### src/rtl/fetch_ctrl_pkg.sv
// Shared types and constants for the instruction fetch controller.
// Holds FSM encodings, the default reset PC and the buffered fetch entry layout.
package fetch_ctrl_pkg;

    localparam int ADDR_W = 64;
    localparam int INST_W = 32;

    localparam logic [ADDR_W-1:0] DEFAULT_RESET_PC = 64'h0000_0000_8000_0000;

    typedef enum logic [1:0] {
        IDLE = 2'd0,
        REQ  = 2'd1,
        WAIT = 2'd2,
        DROP = 2'd3
    } fetch_state_t;

    typedef struct packed {
        logic [ADDR_W-1:0] pc;
        logic [INST_W-1:0] inst;
    } fetch_entry_t;

    // The RAM returns an aligned doubleword; pc[2] picks which half is the instruction.
    function automatic logic [INST_W-1:0] inst_select(input logic [63:0] dword, input logic hi);
        return hi ? dword[63:32] : dword[31:0];
    endfunction

endpackage

### src/rtl/fetch_ctrl_if.sv
// Fetch-side bundle: instruction RAM handshake, jump redirect and decode valid/ready.
// master = fetch controller, slave = RAM/decode environment.
interface fetch_ctrl_if;
    import fetch_ctrl_pkg::*;

    logic              mem_req_o;
    logic [ADDR_W-1:0] mem_addr_o;
    logic              mem_gnt_i;
    logic              mem_rvalid_i;
    logic [63:0]       mem_rdata_i;
    logic              jump_flag_i;
    logic [ADDR_W-1:0] jump_addr_i;
    logic              inst_valid_o;
    logic [INST_W-1:0] inst_o;
    logic [ADDR_W-1:0] inst_addr_o;
    logic              id_ready_i;

    modport master (
        output mem_req_o, mem_addr_o, inst_valid_o, inst_o, inst_addr_o,
        input  mem_gnt_i, mem_rvalid_i, mem_rdata_i, jump_flag_i, jump_addr_i, id_ready_i
    );

    modport slave (
        input  mem_req_o, mem_addr_o, inst_valid_o, inst_o, inst_addr_o,
        output mem_gnt_i, mem_rvalid_i, mem_rdata_i, jump_flag_i, jump_addr_i, id_ready_i
    );

endinterface

### src/rtl/fetch_ctrl_inst_fifo.sv
// Synchronous FIFO of {pc, inst}; head is combinational, push/pop take effect at the edge.
// Clear wins over push/pop; push is refused when full unless a pop frees the slot.
module inst_fifo
    import fetch_ctrl_pkg::*;
#(
    parameter  int DEPTH = 2,
    localparam int CW    = $clog2(DEPTH + 1),
    localparam int PW    = $clog2(DEPTH)
) (
    input  logic          clk,
    input  logic          rst,
    input  logic          push,
    input  logic          pop,
    input  logic          clear,
    input  fetch_entry_t  push_dat,
    output fetch_entry_t  head_dat,
    output logic [CW-1:0] count,
    output logic          full,
    output logic          empty
);

    fetch_entry_t   mem [DEPTH];
    logic [PW-1:0]  wr_ptr;
    logic [PW-1:0]  rd_ptr;
    logic           push_ok;
    logic           pop_ok;

    assign full     = (count == CW'(DEPTH));
    assign empty    = (count == '0);
    assign pop_ok   = pop && !empty;
    assign push_ok  = push && (!full || pop_ok);
    assign head_dat = mem[rd_ptr];

    // DEPTH is a power of two, so the pointers wrap on natural overflow.
    always_ff @(posedge clk) begin
        if (rst || clear) begin
            wr_ptr <= '0;
            rd_ptr <= '0;
            count  <= '0;
        end else begin
            if (push_ok) begin
                mem[wr_ptr] <= push_dat;
                wr_ptr      <= wr_ptr + 1'b1;
            end
            if (pop_ok) begin
                rd_ptr <= rd_ptr + 1'b1;
            end
            if (push_ok && !pop_ok) begin
                count <= count + 1'b1;
            end else if (pop_ok && !push_ok) begin
                count <= count - 1'b1;
            end
        end
    end

endmodule

### src/rtl/fetch_ctrl.sv
// Fetch sequencer: one outstanding RAM read at a time, results buffered for decode.
// First instruction 3 cycles after reset, one per 2 cycles sustained; stalls fetch while the buffer is full.
module fetch_ctrl
    import fetch_ctrl_pkg::*;
#(
    parameter logic [ADDR_W-1:0] RESET_PC   = DEFAULT_RESET_PC,
    parameter int                FIFO_DEPTH = 2
) (
    input  logic         clk,
    input  logic         rst,
    fetch_ctrl_if.master bus
);

    localparam int CW = $clog2(FIFO_DEPTH + 1);

    fetch_state_t      state;
    logic [ADDR_W-1:0] pc;
    logic [ADDR_W-1:0] req_pc;
    logic              mem_req;

    fetch_entry_t      push_dat;
    fetch_entry_t      head_dat;
    logic [CW-1:0]     count;
    logic              full;
    logic              empty;
    logic              push;
    logic              pop;
    logic              jump;
    logic              slot_after_push;

    assign jump = bus.jump_flag_i;
    assign pop  = !empty && bus.id_ready_i;
    assign push = (state == WAIT) && bus.mem_rvalid_i && !jump;

    assign push_dat.pc   = req_pc;
    assign push_dat.inst = inst_select(bus.mem_rdata_i, req_pc[2]);

    // WAIT never starts with a full buffer, so after the push a slot remains
    // if something pops now or the buffer held fewer than DEPTH-1 entries.
    assign slot_after_push = pop || (count < CW'(FIFO_DEPTH - 1));

    inst_fifo #(.DEPTH(FIFO_DEPTH)) u_inst_fifo (
        .clk      (clk),
        .rst      (rst),
        .push     (push),
        .pop      (pop),
        .clear    (jump),
        .push_dat (push_dat),
        .head_dat (head_dat),
        .count    (count),
        .full     (full),
        .empty    (empty)
    );

    always_ff @(posedge clk) begin
        if (rst) begin
            state   <= IDLE;
            pc      <= RESET_PC;
            req_pc  <= '0;
            mem_req <= 1'b0;
        end else begin
            if (jump) begin
                pc <= bus.jump_addr_i;
            end
            unique case (state)
                IDLE: begin
                    if (jump || !full) begin
                        state   <= REQ;
                        mem_req <= 1'b1;
                    end
                end
                REQ: begin
                    if (bus.mem_gnt_i) begin
                        req_pc  <= pc;
                        state   <= jump ? DROP : WAIT;
                        mem_req <= 1'b0;
                    end
                end
                WAIT: begin
                    if (bus.mem_rvalid_i) begin
                        if (jump || slot_after_push) begin
                            state   <= REQ;
                            mem_req <= 1'b1;
                        end else begin
                            state   <= IDLE;
                        end
                        if (!jump) begin
                            pc <= req_pc + 64'd4;
                        end
                    end else if (jump) begin
                        state <= DROP;
                    end
                end
                DROP: begin
                    // A jump here only retargets pc; the stale response still has to drain.
                    if (bus.mem_rvalid_i) begin
                        state   <= REQ;
                        mem_req <= 1'b1;
                    end
                end
            endcase
        end
    end

    assign bus.mem_req_o    = mem_req;
    assign bus.mem_addr_o   = {pc[ADDR_W-1:3], 3'b000};
    assign bus.inst_valid_o = !empty;
    assign bus.inst_o       = empty ? '0 : head_dat.inst;
    assign bus.inst_addr_o  = empty ? '0 : head_dat.pc;

endmodule

### src/flat_wrapper.sv
// flat-port wrapper written by rule: the top's interface ports become plain ports
module fetch_ctrl_flat import fetch_ctrl_pkg::*;
#(
    parameter logic [ADDR_W-1:0] RESET_PC   = DEFAULT_RESET_PC,
    parameter int                FIFO_DEPTH = 2
)
  (clk, rst, bus_mem_req_o, bus_mem_addr_o, bus_inst_valid_o, bus_inst_o, bus_inst_addr_o, bus_mem_gnt_i, bus_mem_rvalid_i, bus_mem_rdata_i, bus_jump_flag_i, bus_jump_addr_i, bus_id_ready_i);
  fetch_ctrl_if bus_i ();
  input  logic clk;
  input  logic rst;
  output wire logic [$bits(bus_i.mem_req_o)-1:0] bus_mem_req_o;
  output wire logic [$bits(bus_i.mem_addr_o)-1:0] bus_mem_addr_o;
  output wire logic [$bits(bus_i.inst_valid_o)-1:0] bus_inst_valid_o;
  output wire logic [$bits(bus_i.inst_o)-1:0] bus_inst_o;
  output wire logic [$bits(bus_i.inst_addr_o)-1:0] bus_inst_addr_o;
  input wire logic [$bits(bus_i.mem_gnt_i)-1:0] bus_mem_gnt_i;
  input wire logic [$bits(bus_i.mem_rvalid_i)-1:0] bus_mem_rvalid_i;
  input wire logic [$bits(bus_i.mem_rdata_i)-1:0] bus_mem_rdata_i;
  input wire logic [$bits(bus_i.jump_flag_i)-1:0] bus_jump_flag_i;
  input wire logic [$bits(bus_i.jump_addr_i)-1:0] bus_jump_addr_i;
  input wire logic [$bits(bus_i.id_ready_i)-1:0] bus_id_ready_i;
  assign bus_mem_req_o = bus_i.mem_req_o;
  assign bus_mem_addr_o = bus_i.mem_addr_o;
  assign bus_inst_valid_o = bus_i.inst_valid_o;
  assign bus_inst_o = bus_i.inst_o;
  assign bus_inst_addr_o = bus_i.inst_addr_o;
  assign bus_i.mem_gnt_i = bus_mem_gnt_i;
  assign bus_i.mem_rvalid_i = bus_mem_rvalid_i;
  assign bus_i.mem_rdata_i = bus_mem_rdata_i;
  assign bus_i.jump_flag_i = bus_jump_flag_i;
  assign bus_i.jump_addr_i = bus_jump_addr_i;
  assign bus_i.id_ready_i = bus_id_ready_i;
  fetch_ctrl #(.RESET_PC(RESET_PC), .FIFO_DEPTH(FIFO_DEPTH)) u_core (.clk(clk), .rst(rst), .bus(bus_i));
endmodule
### config.mk
export PLATFORM = asap7
export DESIGN_NAME = fetch_ctrl_flat
export DESIGN_NICKNAME = d
export VERILOG_FILES = /design/src/rtl/fetch_ctrl_pkg.sv /design/src/rtl/fetch_ctrl_if.sv /design/src/rtl/fetch_ctrl_inst_fifo.sv /design/src/rtl/fetch_ctrl.sv /design/src/flat_wrapper.sv
export SDC_FILE = /design/constraint.sdc
export NUM_CORES = 1
export LEC_CHECK = 0
export ABC_CLOCK_PERIOD_IN_PS = 1760
export BUFFER_PORTS_ARGS = -buffer_cell BUFx2_ASAP7_75t_R
export CORE_AREA = 1.5 1.5 21 28.9
export CORNER = WC
export CTS_BUF_LIST = BUFx16f_ASAP7_75t_R
export DETAILED_ROUTE_END_ITERATION = 8
export DIE_AREA = 0 0 22.5 30.4
export GPL_ROUTABILITY_DRIVEN = 0
export PLACE_DENSITY = 0.77
export SETUP_SLACK_MARGIN = 30.0
export SKIP_LAST_GASP = 1
export SYNTH_ARGS = -nofsm -noshare
export SYNTH_HDL_FRONTEND = slang
export SYNTH_HIERARCHICAL = 1
export SYNTH_MINIMUM_KEEP_SIZE = 0
export SYNTH_SLANG_ARGS = --single-unit
### constraint.sdc
# times in ps, capacitances in fF
create_clock -name clk -period 1760 [get_ports clk]
set_input_delay 352 -clock clk [delete_from_list [all_inputs] [get_ports clk]]
set_output_delay 352 -clock clk [all_outputs]
set_load 2 [all_outputs]
### asap7_excerpts/config.mk
# Excerpt of asap7/config.mk
# A value set with ?= is a default, which the design's own settings replace.
export DONT_USE_CELLS          = *x1p*_ASAP7* *xp*_ASAP7*
export DONT_USE_CELLS          += SDF* ICG*
export PLACE_DENSITY ?= 0.60
export MIN_ROUTING_LAYER       ?= M2
export MIN_CLK_ROUTING_LAYER   ?= M4
export MAX_ROUTING_LAYER       ?= M7
### asap7_excerpts/tech.lef
# Excerpt of asap7/lef/asap7_tech_1x_201209.lef
LAYER M2
  TYPE ROUTING ;
  DIRECTION HORIZONTAL ;
  WIDTH 0.018 ;
  PITCH 0.045 0.036 ;
END M2
LAYER M3
  TYPE ROUTING ;
  DIRECTION VERTICAL ;
  PITCH 0.036 ;
  WIDTH 0.018 ;
END M3
LAYER M4
  TYPE ROUTING ;
  DIRECTION HORIZONTAL ;
  PITCH 0.048 ;
  WIDTH 0.024 ;
END M4
LAYER M5
  TYPE ROUTING ;
  DIRECTION VERTICAL ;
  PITCH 0.048 ;
  WIDTH 0.024 ;
END M5
LAYER M6
  TYPE ROUTING ;
  DIRECTION HORIZONTAL ;
  PITCH 0.064 ;
  WIDTH 0.032 ;
END M6
LAYER M7
  TYPE ROUTING ;
  DIRECTION VERTICAL ;
  PITCH 0.064 ;
  WIDTH 0.032 ;
  TYPE ROUTING ;
  DIRECTION VERTICAL ;
END M7
# Excerpt of asap7/lef/asap7sc7p5t_28_R_1x_220121a.lef
SITE asap7sc7p5t
  CLASS CORE ;
  SIZE 0.054 BY 0.270 ;
END asap7sc7p5t
### asap7_excerpts/setRC.tcl
# Excerpt of asap7/setRC.tcl
# Resistance in kohm and capacitance in fF, per um of wire. Final timing uses extracted values instead.
set_layer_rc -layer M2 -resistance 4.62311E-02 -capacitance 1.84542E-01
set_layer_rc -layer M3 -resistance 3.63251E-02 -capacitance 1.53955E-01
set_layer_rc -layer M4 -resistance 2.03083E-02 -capacitance 1.89434E-01
set_layer_rc -layer M5 -resistance 1.93005E-02 -capacitance 1.71593E-01
set_layer_rc -layer M6 -resistance 1.18619E-02 -capacitance 1.76146E-01
set_layer_rc -layer M7 -resistance 1.25311E-02 -capacitance 1.47030E-01
set_wire_rc -signal -resistance 3.23151E-02 -capacitance 1.73323E-01
set_wire_rc -clock -resistance 5.13971E-02 -capacitance 1.44549E-01
### asap7_excerpts/cells.lib
/* Parts of the Liberty data used for synthesis and timing (excerpt, values as in the source). It
   holds, for a selection of cell families, the type with the most instances after synthesis (run
   1). Some cells of the worst setup path after synthesis (run 1) are included. Delay tables are
   given for some arcs of that path. All files have the units and conditions of the first. Other
   cells, attributes and tables are omitted. */
/* asap7/lib/NLDM/asap7sc7p5t_INVBUF_RVT_SS_nldm_220122.lib.gz */
library (asap7sc7p5t_INVBUF_RVT_SS_nldm_211120) {
  delay_model : table_lookup;
  capacitive_load_unit (1,ff);
  leakage_power_unit : "1pW";
  time_unit : "1ps";
  voltage_unit : "1V";
  input_threshold_pct_fall : 50;
  input_threshold_pct_rise : 50;
  nom_temperature : 100;
  nom_voltage : 0.63;
  output_threshold_pct_fall : 50;
  output_threshold_pct_rise : 50;
  slew_lower_threshold_pct_fall : 10;
  slew_lower_threshold_pct_rise : 10;
  slew_upper_threshold_pct_fall : 90;
  slew_upper_threshold_pct_rise : 90;
  operating_conditions (PVT_0P63V_100C) {
    process : 1;
    temperature : 100;
    voltage : 0.63;
  }
  lu_table_template (delay_template_7x7_x1) {
    variable_1 : input_net_transition;
    variable_2 : total_output_net_capacitance;
  }
  cell (BUFx2_ASAP7_75t_R) {
    area : 0.0729;
    leakage_power () {
      value : 1885.9;
    }
    pin (Y) {
      direction : output;
      function : "A";
    }
    pin (A) {
      direction : input;
      capacitance : 0.5065;
    }
  }
  cell (BUFx3_ASAP7_75t_R) {
    area : 0.08748;
    pin (Y) {
      direction : output;
      function : "A";
      timing () {
        related_pin : "A";
        timing_sense : positive_unate;
        timing_type : combinational;
        cell_rise (delay_template_7x7_x1) {
          index_1 ("5, 10, 20, 40, 80, 160, 320");
          index_2 ("1.44, 2.88, 5.76, 11.52, 23.04, 46.08, 92.16");
          values ( \
            "21.6123, 25.3873, 32.0785, 44.7256, 69.5331, 118.873, 217.384", \
            "23.3848, 27.1437, 33.8478, 46.5008, 71.3093, 120.657, 219.173", \
            "27.1431, 30.8771, 37.5719, 50.2205, 75.0318, 124.384, 222.905", \
            "33.8486, 37.6256, 44.2903, 56.9299, 81.7746, 131.14, 229.669", \
            "43.5504, 47.4832, 54.324, 67.0602, 91.8163, 141.166, 239.709", \
            "57.0291, 61.3566, 68.4197, 81.1013, 105.991, 155.123, 253.688", \
            "75.1665, 80.082, 87.7301, 100.672, 125.284, 174.562, 273.628" \
          );
        }
      }
    }
    pin (A) {
      direction : input;
      capacitance : 0.587707;
    }
  }
  cell (INVx1_ASAP7_75t_R) {
    area : 0.04374;
    leakage_power () {
      value : 707.158;
    }
    pin (Y) {
      direction : output;
      function : "!A";
    }
    pin (A) {
      direction : input;
      capacitance : 0.578766;
    }
  }
}
/* asap7/lib/NLDM/asap7sc7p5t_SEQ_RVT_SS_nldm_220123.lib */
library (asap7sc7p5t_SEQ_RVT_SS_nldm_220123) {
  cell (DFFHQNx1_ASAP7_75t_R) {
    area : 0.2916;
    leakage_power () {
      value : 3148.24;
    }
    pin (QN) {
      direction : output;
      function : "IQN";
    }
    pin (CLK) {
      direction : input;
      capacitance : 0.446638;
    }
    pin (D) {
      direction : input;
      capacitance : 0.524726;
    }
    ff (IQN,IQNN) {
      clocked_on : "CLK";
      next_state : "!D";
    }
  }
}
/* asap7/lib/NLDM/asap7sc7p5t_SIMPLE_RVT_SS_nldm_211120.lib.gz */
library (asap7sc7p5t_SIMPLE_RVT_SS_nldm_211120) {
  lu_table_template (delay_template_7x7_x1) {
    variable_1 : input_net_transition;
    variable_2 : total_output_net_capacitance;
  }
  cell (NAND2x1_ASAP7_75t_R) {
    area : 0.08748;
    pin (Y) {
      direction : output;
      function : "(!A) + (!B)";
      timing () {
        related_pin : "A";
        timing_sense : negative_unate;
        timing_type : combinational;
        cell_rise (delay_template_7x7_x1) {
          index_1 ("5, 10, 20, 40, 80, 160, 320");
          index_2 ("0.72, 1.44, 2.88, 5.76, 11.52, 23.04, 46.08");
          values ( \
            "15.0962, 19.883, 29.2549, 47.7918, 84.6969, 158.391, 305.688", \
            "16.7544, 21.5823, 30.9931, 49.4975, 86.3887, 160.096, 307.408", \
            "20.3222, 25.1208, 34.5319, 53.1347, 90.0094, 163.691, 310.89", \
            "27.0473, 32.5429, 42.1174, 60.3528, 97.3364, 171.251, 318.23", \
            "36.5192, 44.0199, 56.3233, 75.6876, 112.783, 186.234, 333.076", \
            "49.6106, 59.9014, 76.6312, 102.907, 143.096, 216.843, 363.528", \
            "67.8863, 81.7722, 104.887, 140.586, 195.538, 278.349, 425.004" \
          );
        }
      }
    }
    pin (A) {
      direction : input;
      capacitance : 0.924899;
    }
    pin (B) {
      direction : input;
      capacitance : 0.924444;
    }
  }
}
Yosys cells after proc, flatten, opt, wreduce, memory -nomap -nowiden
Memories as Yosys holds them, arrays and structs flattened. A register that Yosys moved wholly into a read port is not among the register bits. Cells that the tools add are included.

Memory bits (writable): 192. Word-level logic and storage cells: 75. Memories kept: 1. Memory bits (read-only): 0. Latch bits: 0. Output and inout bits: 162. Bits of input ports: 134. Flip-flop bits (word level): 135.

Memory list: u_core.u_inst_fifo.mem (depth 2, bits a word 96, read ports 1, clocked after Yosys merged registers in 1, write ports 1, RTL line fetch_ctrl_inst_fifo.sv:22) `fetch_entry_t mem [DEPTH];`.

Bitwise gates (word level): 0. Order comparisons: 1. Multiplexer cells: 28. Div/mod/pow operators: 0. Shift-type cells: 0. Add/sub/neg operators: 5. Multipliers: 0. Equality and inequality tests: 10. Reductions and logical operators: 23.

Operator list (number): $mux 64 (5); $add 64x3->64 const B (1); $mux 32 (2); $mux 2 (7); $mux 1 (12); $ne 2x2->1 const B (4); $pmux 2 s4 (1); $logic_and 1x1->1 (7); $eq 2x2->1 const B (3); $logic_not 1->1 (5); $logic_or 1x1->1 (5); $reduce_and 5->1 (1); $logic_not 2->1 (2); $pmux 1 s4 (1); $reduce_and 4->1 (1); $ne 3x3->1 const B (1); $add 1x1->1 const B (2); $add 2x1->2 const B (1); $eq 2x1->1 const B (1); $lt 2x1->1 const B (1); $ne 2x1->1 const B (1); $reduce_and 2->1 (1); $reduce_bool 2->1 (1); $sub 2x1->2 const B (1).

Depth between registers and ports, before layout
Gate-level depths: netlist (run 1).

Word-level depth: 10. Depth in mapped cells: 12.

Modules after synthesis
The synthesis (run 1) kept the hierarchy.

By module, submodules not included: fetch_ctrl (cells an instance 1212, area each 131.964 um^2, times used 1); inst_fifo (cells an instance 1077, area each 129.485 um^2, times used 1).

Worst setup path before layout (run 1)
Ideal clock, no wire load.

Kind: input port to flip-flop. Start point: input port bus_jump_flag_i. End point: memory u_core/u_inst_fifo/mem[1][84] (netlist name). Path slack: 878.0 ps. Cell stages on the path: 12. Arrival time: 853.8 ps. Required time: 1731.8 ps. Setup time: 28.2 ps. Buffers on the path: 4. Cell sequence: BUFx2 -> INVx1 -> NAND2x1 -> OR2x2 -> INVx1 -> BUFx2 -> INVx1 -> AO31x2 -> BUFx3 -> BUFx3 -> OR3x1 -> OA21x2.

Longest elaborated chain between the ends: 6. Elaborated cells between the ends (all ways): 7. Those cells by class: mux: 3; reduce/logical: 4.

RTL lines: start: declaration (RTL line flat_wrapper.sv:19) `input wire logic [$bits(bus_i.jump_flag_i)-1:0] bus_jump_flag_i;`; $logic_not 1->1 (RTL line fetch_ctrl.sv:33) `assign push = (state == WAIT) && bus.mem_rvalid_i && !jump;`; $logic_and 1x1->1 (RTL line fetch_ctrl.sv:33); net u_core.push (RTL line fetch_ctrl.sv:26) `logic push;`; $logic_and 1x1->1 (RTL line fetch_ctrl_inst_fifo.sv:31) `assign push_ok = push && (!full || pop_ok);`; $mux 1 (RTL line fetch_ctrl_inst_fifo.sv:41) `if (push_ok) begin`; $mux 1 (RTL line fetch_ctrl_inst_fifo.sv:36) `if (rst || clear) begin`; $mux 1 (implied by the code) (RTL line fetch_ctrl_inst_fifo.sv:42) `mem[wr_ptr] <= push_dat;`; end: declaration (RTL line fetch_ctrl_inst_fifo.sv:22).

The timed path passes the listed nets, and every way through them passes these cells.

Final worst setup path (run 1)
Start point: input port bus_jump_flag_i. End point: memory u_core/u_inst_fifo/mem[1][79] (netlist name).

Longest elaborated chain between the ends: 6. Elaborated cells between the ends (all ways): 7. Those cells by class: mux: 3; reduce/logical: 4.

RTL lines (RTL line): $logic_not 1->1 (fetch_ctrl.sv:33); $logic_and 1x1->1 (fetch_ctrl.sv:33); $logic_and 1x1->1 (fetch_ctrl_inst_fifo.sv:31); $mux 1 (fetch_ctrl_inst_fifo.sv:41); $mux 1 * (fetch_ctrl_inst_fifo.sv:36); $mux 1 (implied by the code) * (fetch_ctrl_inst_fifo.sv:42).

Mark *: on every way between the ends. The rest lies on a longest branch, timed or not.

Use of the excerpt's cells after synthesis (run 1)
Cells by type: INVx1 (number 336, total area 14.697 um^2); DFFHQNx1 (number 328, total area 95.645 um^2); BUFx2 (number 285, total area 20.776 um^2); NAND2x1 (number 207, total area 18.108 um^2); BUFx3 (number 13, total area 1.137 um^2); other types (37) (number 1120, total area 111.085 um^2); all cells (number 2289, total area 261.449 um^2).

Slew, load and delay along the worst setup path after synthesis (run 1)
Ideal clock, no wire load.

Kind: input port to flip-flop. Arrival at the input port: 352.0 ps.

Arcs: BUFx2 (pins A -> Y, edges rise -> rise, input slew 0.0 ps, fanout 10, load 5.87 fF, arc delay 37.9 ps, arrival at the output 389.9 ps); INVx1 (pins A -> Y, edges rise -> fall, input slew 47.1 ps, fanout 4, load 3.07 fF, arc delay 35.0 ps, arrival at the output 424.9 ps); NAND2x1 (pins A -> Y, edges fall -> rise, input slew 39.9 ps, fanout 5, load 2.45 fF, arc delay 39.2 ps, arrival at the output 464.1 ps); OR2x2 (pins B -> Y, edges rise -> rise, input slew 49.3 ps, fanout 8, load 4.14 fF, arc delay 49.9 ps, arrival at the output 514.1 ps); INVx1 (pins A -> Y, edges rise -> fall, input slew 36.7 ps, fanout 6, load 4.38 fF, arc delay 37.9 ps, arrival at the output 552.0 ps); BUFx2 (pins A -> Y, edges fall -> fall, input slew 49.0 ps, fanout 14, load 8.92 fF, arc delay 63.1 ps, arrival at the output 615.0 ps); INVx1 (pins A -> Y, edges fall -> rise, input slew 51.1 ps, fanout 4, load 2.41 fF, arc delay 36.9 ps, arrival at the output 651.9 ps); AO31x2 (pins B -> Y, edges rise -> rise, input slew 46.5 ps, fanout 7, load 4.88 fF, arc delay 60.5 ps, arrival at the output 712.4 ps); BUFx3 (pins A -> Y, edges rise -> rise, input slew 43.6 ps, fanout 10, load 5.38 fF, arc delay 44.3 ps, arrival at the output 756.7 ps); BUFx3 (pins A -> Y, edges rise -> rise, input slew 32.2 ps, fanout 10, load 5.04 fF, arc delay 40.0 ps, arrival at the output 796.7 ps); OR3x1 (pins B -> Y, edges rise -> rise, input slew 30.4 ps, fanout 1, load 0.53 fF, arc delay 27.0 ps, arrival at the output 823.7 ps); OA21x2 (pins B -> Y, edges rise -> rise, input slew 14.1 ps, fanout 1, load 0.52 fF, arc delay 30.1 ps, arrival at the output 853.8 ps).

Arrival time: 853.8 ps. Required time: 1731.8 ps. Path slack: 878.0 ps.

==> results.py, run 1 <==
metrics = {
    "outcome": {
        "run_status": "finished, violations left",
        "violations": "max-slew violations",
    },
    "pwr": {
        "power_frac_seq_pct": 50.3,
        "totalPowerFinal_w": 0.000438,
        "power.switching_w": 0.000118,
        "leakage_nw": 3710,
        "cellPowerDensity_mw_per_mm2": 1590,
        "irDropWorstVdd_mv": 0.715,
        "p_int_w": 0.000316,
        "combPwrFrac_pct": 20.9,
        "pwr-share-clk_pct": 28.8,
        "p_sw_share_pct": 27.0,
    },
    "hold_path": {
        "hold_path_depth": 1,
        "hp-class": "register to register",
    },
    "global_routing": {
        "grt_pass1_wl_um": 9660,
        "overflow": 0,
        "grt_start_max_net_pins": 99,
        "first_global_vias": 17500,
        "grt_use_total_pct": 10.8,
    },
    "critical_path": {
        "required_ps": 1847,
        "ff2ff_setup_slack_ps": 795,
        "start_kind": "input port",
        "endpoint_kind": "register",
        "cp_data_arrival_time_ps": 1241,
        "critPathMaxFanout": 81,
        "worstSetupPathType": "input port to register",
        "rr_worst_depth": 10,
    },
    "clock_tree": {
        "cts_resized": 0,
        "cts_hold_buf": 0,
        "clk_pin_slew_ps": 23,
        "tritoncts": "done",
        "cts_buffers": 18,
        "postCtsSetupBuffers": 0,
        "clk_latency_ps": 100,
        "clock-sinks": 328,
        "htreeDepth": 1,
        "clockBufferDepth": 3,
        "clockRootBuffer": "BUFx16f",
    },
    "layout": {
        "final_nets": 2447,
        "layout_commonest_cell": "INVx1",
        "fillers": 2731,
        "multi_input_area_um2": 127,
        "syn_to_final_growth_pct": 5.11,
        "antennaDiodeCount": 0,
        "drive_gt1_share_pct": 37.2,
        "layout.area.seq_um2": 95.7,
        "final_cell_mix": "INVx1 (333), DFFHQNx1 (327), BUFx2 (300)",
    },
    "route": {
        "wirelength_um": 6490,
        "drc": 0,
        "drt-initial-drc-count": 487,
        "viasPerCell": 7.62,
        "final_antenna_net_count": 0,
        "vias": 19300,
        "wl_per_cell_um": 2.57,
        "first_pass_iters": 4,
    },
    "timing": {
        "fin_crit_sh_pct": 65.6,
        "finalHoldViolCount": 0,
        "worst_slew_pin_slew_ps": 322,
        "holdWs_ps": 88.5,
        "setup_tns_ps": 0,
        "slew_viol_final": 8,
        "max_slew_margin_pct": -0.519,
        "fin_skew_ps": 10.5,
        "period_minus_slack_ps": 1154,
        "rsz0062_at_grt": "no",
        "setup-violations-final": 0,
        "max_freq_mhz": 867,
    },
    "synth": {
        "ys_types": 42,
        "ys.flop_type": "DFFHQNx1",
        "ys_ff_latch": 328,
        "syn_area_um2": 261,
        "synthArstFlopShare_pct": 0,
        "synth-seq-area-share_pct": 36.6,
        "synth_warnings": 34,
        "syn-instance-count": 2289,
        "synth_area_per_cell_um2": 0.114,
    },
    "placed_design": {
        "dp_hpwl_um": 4410,
        "io_buffers": 292,
    },
    "die": {
        "die_area_um2": 684,
        "rows": 101,
        "die_w_um": 22.5,
        "die_h_um": 30.4,
        "core_um2": 530,
        "io_pins": 296,
        "initial_utilization_pct": 49.3,
    },
    "run": {
        "max-cap-violations": 0,
    },
}
-- path summary, 6_finish.rpt --
path                              from                            end
setup / recovery       bus_jump_flag_i  u_core/u_inst_fifo/mem[1][79]
hold / removal    u_core/bus.mem_req_o           u_core/bus.mem_req_o
setup reg to reg       u_core/state[1]  u_core/u_inst_fifo/mem[1][79]
hold reg to reg   u_core/bus.mem_req_o           u_core/bus.mem_req_o
-- metal layers --
metal | GRT usage, % | wire [um]
M2 | 24.5 | 2370
M3 | 23.0 | 3220
M4 | 2.70 | 708
M5 | 1.99 | 175
M6 | 0 | 0
M7 | 0.122 | 8
-- cell usage after synthesis, drive strengths merged (19+ instances only) --
cell type  instances  area [um^2]
AND2             139         12.2
AND3             117         10.2
AO21             190         17.0
AO32              20         2.33
BUF              310         23.5
DFFHQN           328         95.6
INV              338         14.9
NAND2            208         18.3
NOR2              36         3.21
OA21             209         21.3
OA211             91         10.6
OAI21             27         3.15
OR2               19         1.69
OR3              152         13.3
OR4               26         2.70
-- layout make-up --
cell class,count,share of cell area (%)
timing repair buffer,312,8.45
multi-input combinational,1312,46.3
tap,202,2.14
tie,3,0.0477
clock buffer,21,2.45
clock inverter,10,0.308
sequential,328,34.8
inverter,338,5.45
-- per-stage QoR --
stage                     cell area [um^2]  utilization [%]  worst slack (ps)  instances
after floorplan                        262                -               878       2291
after global placement                 267             50.4               574       2495
after detailed placement               267             50.4               563       2495
after CTS                              275             51.8               669       2526
after global routing                   275             51.8               605       2526
final                                  275             51.8               606       2526
-- power groups by stage --
stage / Combinational [W] / Sequential (W) / Clock [W]
2_1_floorplan: 0.0000836 / 0.000223 / 0
3_3_place_gp: 0.0000896 / 0.000225 / 0
3_5_place_dp: 0.0000904 / 0.000226 / 0
4_1_cts: 0.0000909 / 0.000220 / 0.000126
5_1_grt: 0.0000956 / 0.000221 / 0.000131
6_report: 0.0000914 / 0.000220 / 0.000126
-- cell families (layout without fill, tap and decap cells) --
logic type | after synthesis | in the layout | share of synthesized area (%)
buffers and inverters | 648 | 681 | 14.7
xor gates and xnor gates | 17 | 17 | 1.06
other | 1 | 3 | 0.0167
DFF | 328 | 328 | 36.6
and+or+nand+nor | 713 | 713 | 24.3
AOI/OAI and AO/OA | 582 | 582 | 23.3
-- sequential cells by signal, summed over array words and instances, names as in the netlist, named ones only --
register,cells
u_core/bus.mem_req_o,1
u_core/pc,64
u_core/req_pc,64
u_core/state,2
u_core/u_inst_fifo/count,2
u_core/u_inst_fifo/mem,192
u_core/u_inst_fifo/rd_ptr,1
u_core/u_inst_fifo/wr_ptr,1
-- worst max-delay path: stages --
cell and delay [ps]:
BUFx4 90, INVx3 81, NAND2x1 63, OR2x2 86
INVx1 72, BUFx2 76, INVx1 45, AO31x2 57
NOR2x2 46, BUFx5 102, OA21x2 77
Note: power is estimated with default switching activity, not from simulation.
==> run 2: changes to the inputs <==
Settings changed: ABC_CLOCK_PERIOD_IN_PS 1760 to 1170.
Clock period 1760 ps to 1170 ps, I/O delays scaled along.
==> run 2 against run 1 <==
Compared with the run above:
- the run now ends clean
- global-route usage up 0.055 points
- largest power group unchanged
- clock power up 51%
- first-iteration DRC count down 21%
- via count up 0.79%
- critical path depth down 1
==> results.py, run 2 (synthesis gave the netlist of run 1 again) <==
metrics = {
    "outcome": {
        "run_status": "finished, final reports clean",
    },
    "global_routing": {
        "overflow": 0,
        "grt_start_max_net_pins": 98,
        "grt_use_total_pct": 10.9,
        "first_global_vias": 17700,
        "grt_pass1_wl_um": 9700,
    },
    "timing": {
        "max_freq_mhz": 1160,
        "fin_skew_ps": 12.1,
        "slew_viol_final": 0,
        "worst_slew_pin_slew_ps": 311,
        "setup_tns_ps": 0,
        "setup-violations-final": 0,
        "period_minus_slack_ps": 863,
        "finalHoldViolCount": 0,
        "fin_crit_sh_pct": 73.7,
        "holdWs_ps": 89.0,
        "rsz0062_at_grt": "no",
        "max_slew_margin_pct": 2.88,
    },
    "layout": {
        "reg.largest.list": "u_core/u_inst_fifo/mem: 192 flops, u_core/pc: 64 flops, u_core/req_pc: 64 flops",
        "largest_reg_flops": 192,
        "final_cell_mix": "INVx1 (334), DFFHQNx1 (327), BUFx2 (301)",
        "top_register": "u_core/u_inst_fifo/mem",
        "layout.area.seq_um2": 95.7,
        "layout_commonest_cell": "INVx1",
        "syn_to_final_growth_pct": 5.18,
        "drive_gt1_share_pct": 37.2,
        "antennaDiodeCount": 0,
        "final_nets": 2449,
        "fillers": 2706,
        "multi_input_area_um2": 127,
    },
    "critical_path": {
        "worst-path-buf-inv": 5,
        "slowest_stage": "BUFx5",
        "path_delay_family": "buffers and inverters",
        "required_ps": 1244,
        "cp_common_cell": "INVx1",
        "crit_chain": "BUFx4 -> INVx3 -> NAND2x1 -> OR2x2 -> INVx1 -> INVx1 -> AO31x2 -> BUFx5 -> OR3x1 -> OA21x2",
        "worstSetupPathType": "input port to register",
        "slowest_delay_ps": 129,
        "cp_data_arrival_time_ps": 936,
        "critPathMaxFanout": 96,
        "start_kind": "input port",
        "endpoint_kind": "register",
    },
    "clock_tree": {
        "clockBufferDepth": 3,
        "clockRootBuffer": "BUFx16f",
        "clk_latency_ps": 102,
        "cts_hold_buf": 0,
        "clk_pin_slew_ps": 24,
        "clock-sinks": 328,
        "htreeDepth": 1,
        "postCtsSetupBuffers": 0,
        "cts_resized": 0,
        "tritoncts": "done",
        "cts_buffers": 18,
    },
    "die": {
        "die_w_um": 22.5,
        "rows": 101,
        "initial_utilization_pct": 49.3,
        "io_pins": 296,
        "die_h_um": 30.4,
        "die_area_um2": 684,
        "core_um2": 530,
    },
    "route": {
        "first_pass_iters": 4,
        "drt-initial-drc-count": 384,
        "vias": 19400,
        "wl_per_cell_um": 2.59,
        "viasPerCell": 7.68,
        "wirelength_um": 6540,
        "final_antenna_net_count": 0,
        "drc": 0,
    },
    "pwr": {
        "leakage_nw": 3720,
        "cellPowerDensity_mw_per_mm2": 2390,
        "irDropWorstVdd_mv": 1.21,
    },
    "placed_design": {
        "dp_hpwl_um": 4410,
        "io_buffers": 292,
    },
    "hold_path": {
        "hp-class": "register to register",
    },
    "run": {
        "max-cap-violations": 0,
    },
}
run 2: cell count changes in the layout (fill, tap and decap cells not counted), sizes merged:
cell,delta
INV,+1
BUF,+1
run 2: final timing paths:
path / startpoint / slack (ps) / end / cells past startpoint
worst max-delay path: bus_jump_flag_i / 307 / u_core/u_inst_fifo/mem[1][82] / 10
worst min-delay path: u_core/bus.mem_req_o / 89 / u_core/bus.mem_req_o / 1
worst max register to register: u_core/state[1] / 327 / u_core/u_inst_fifo/mem[1][82] / 9
worst min register to register: u_core/bus.mem_req_o / 89 / u_core/bus.mem_req_o / 1
run 2: through the flow:
step,power [W],std cells,area [um^2],utilization (%),setup slack [ps]
after CTS,0.000656,2528,275,51.9,309
after floorplan,0.000460,2291,262,-,406
final,0.000657,2528,275,51.9,307
after detailed placement,0.000474,2497,267,50.5,222
after global placement,0.000472,2497,267,50.5,228
after global routing,0.000671,2528,275,51.9,283
run 2: area by class of cell:
type | count | area share, %
clock buffers | 20 | 2.33
multi-input cells | 1312 | 46.3
tie cells | 3 | 0.0477
clock inverters | 11 | 0.398
inverters | 338 | 5.45
repair buffers | 314 | 8.54
flip-flops and latches | 328 | 34.8
well taps | 202 | 2.14
run 2: routing by layer:
metal / wire (um) / global-route usage [%] / vias to the layer above / share of wire (%)
M3: 3230 / 23.2 / 1421 / 49
M6: 0 / 0 / 0 / 0
M5: 203 / 2.24 / 0 / 3.1
M1: - / - / 7394 / -
M2: 2410 / 24.5 / 10400 / 37
M4: 699 / 2.78 / 177 / 11
M7: 0 / 0 / - / 0
run 2: report_power, final:
| group | internal [W] | switching (W) | leakage, nW |
|---|---|---|---|
| logic | 0.0000698 | 0.0000638 | 2690 |
| registers | 0.000307 | 0.0000227 | 873 |
| clock network | 0.0000958 | 0.0000941 | 156 |
| total | 0.000472 | 0.000181 | 3720 |
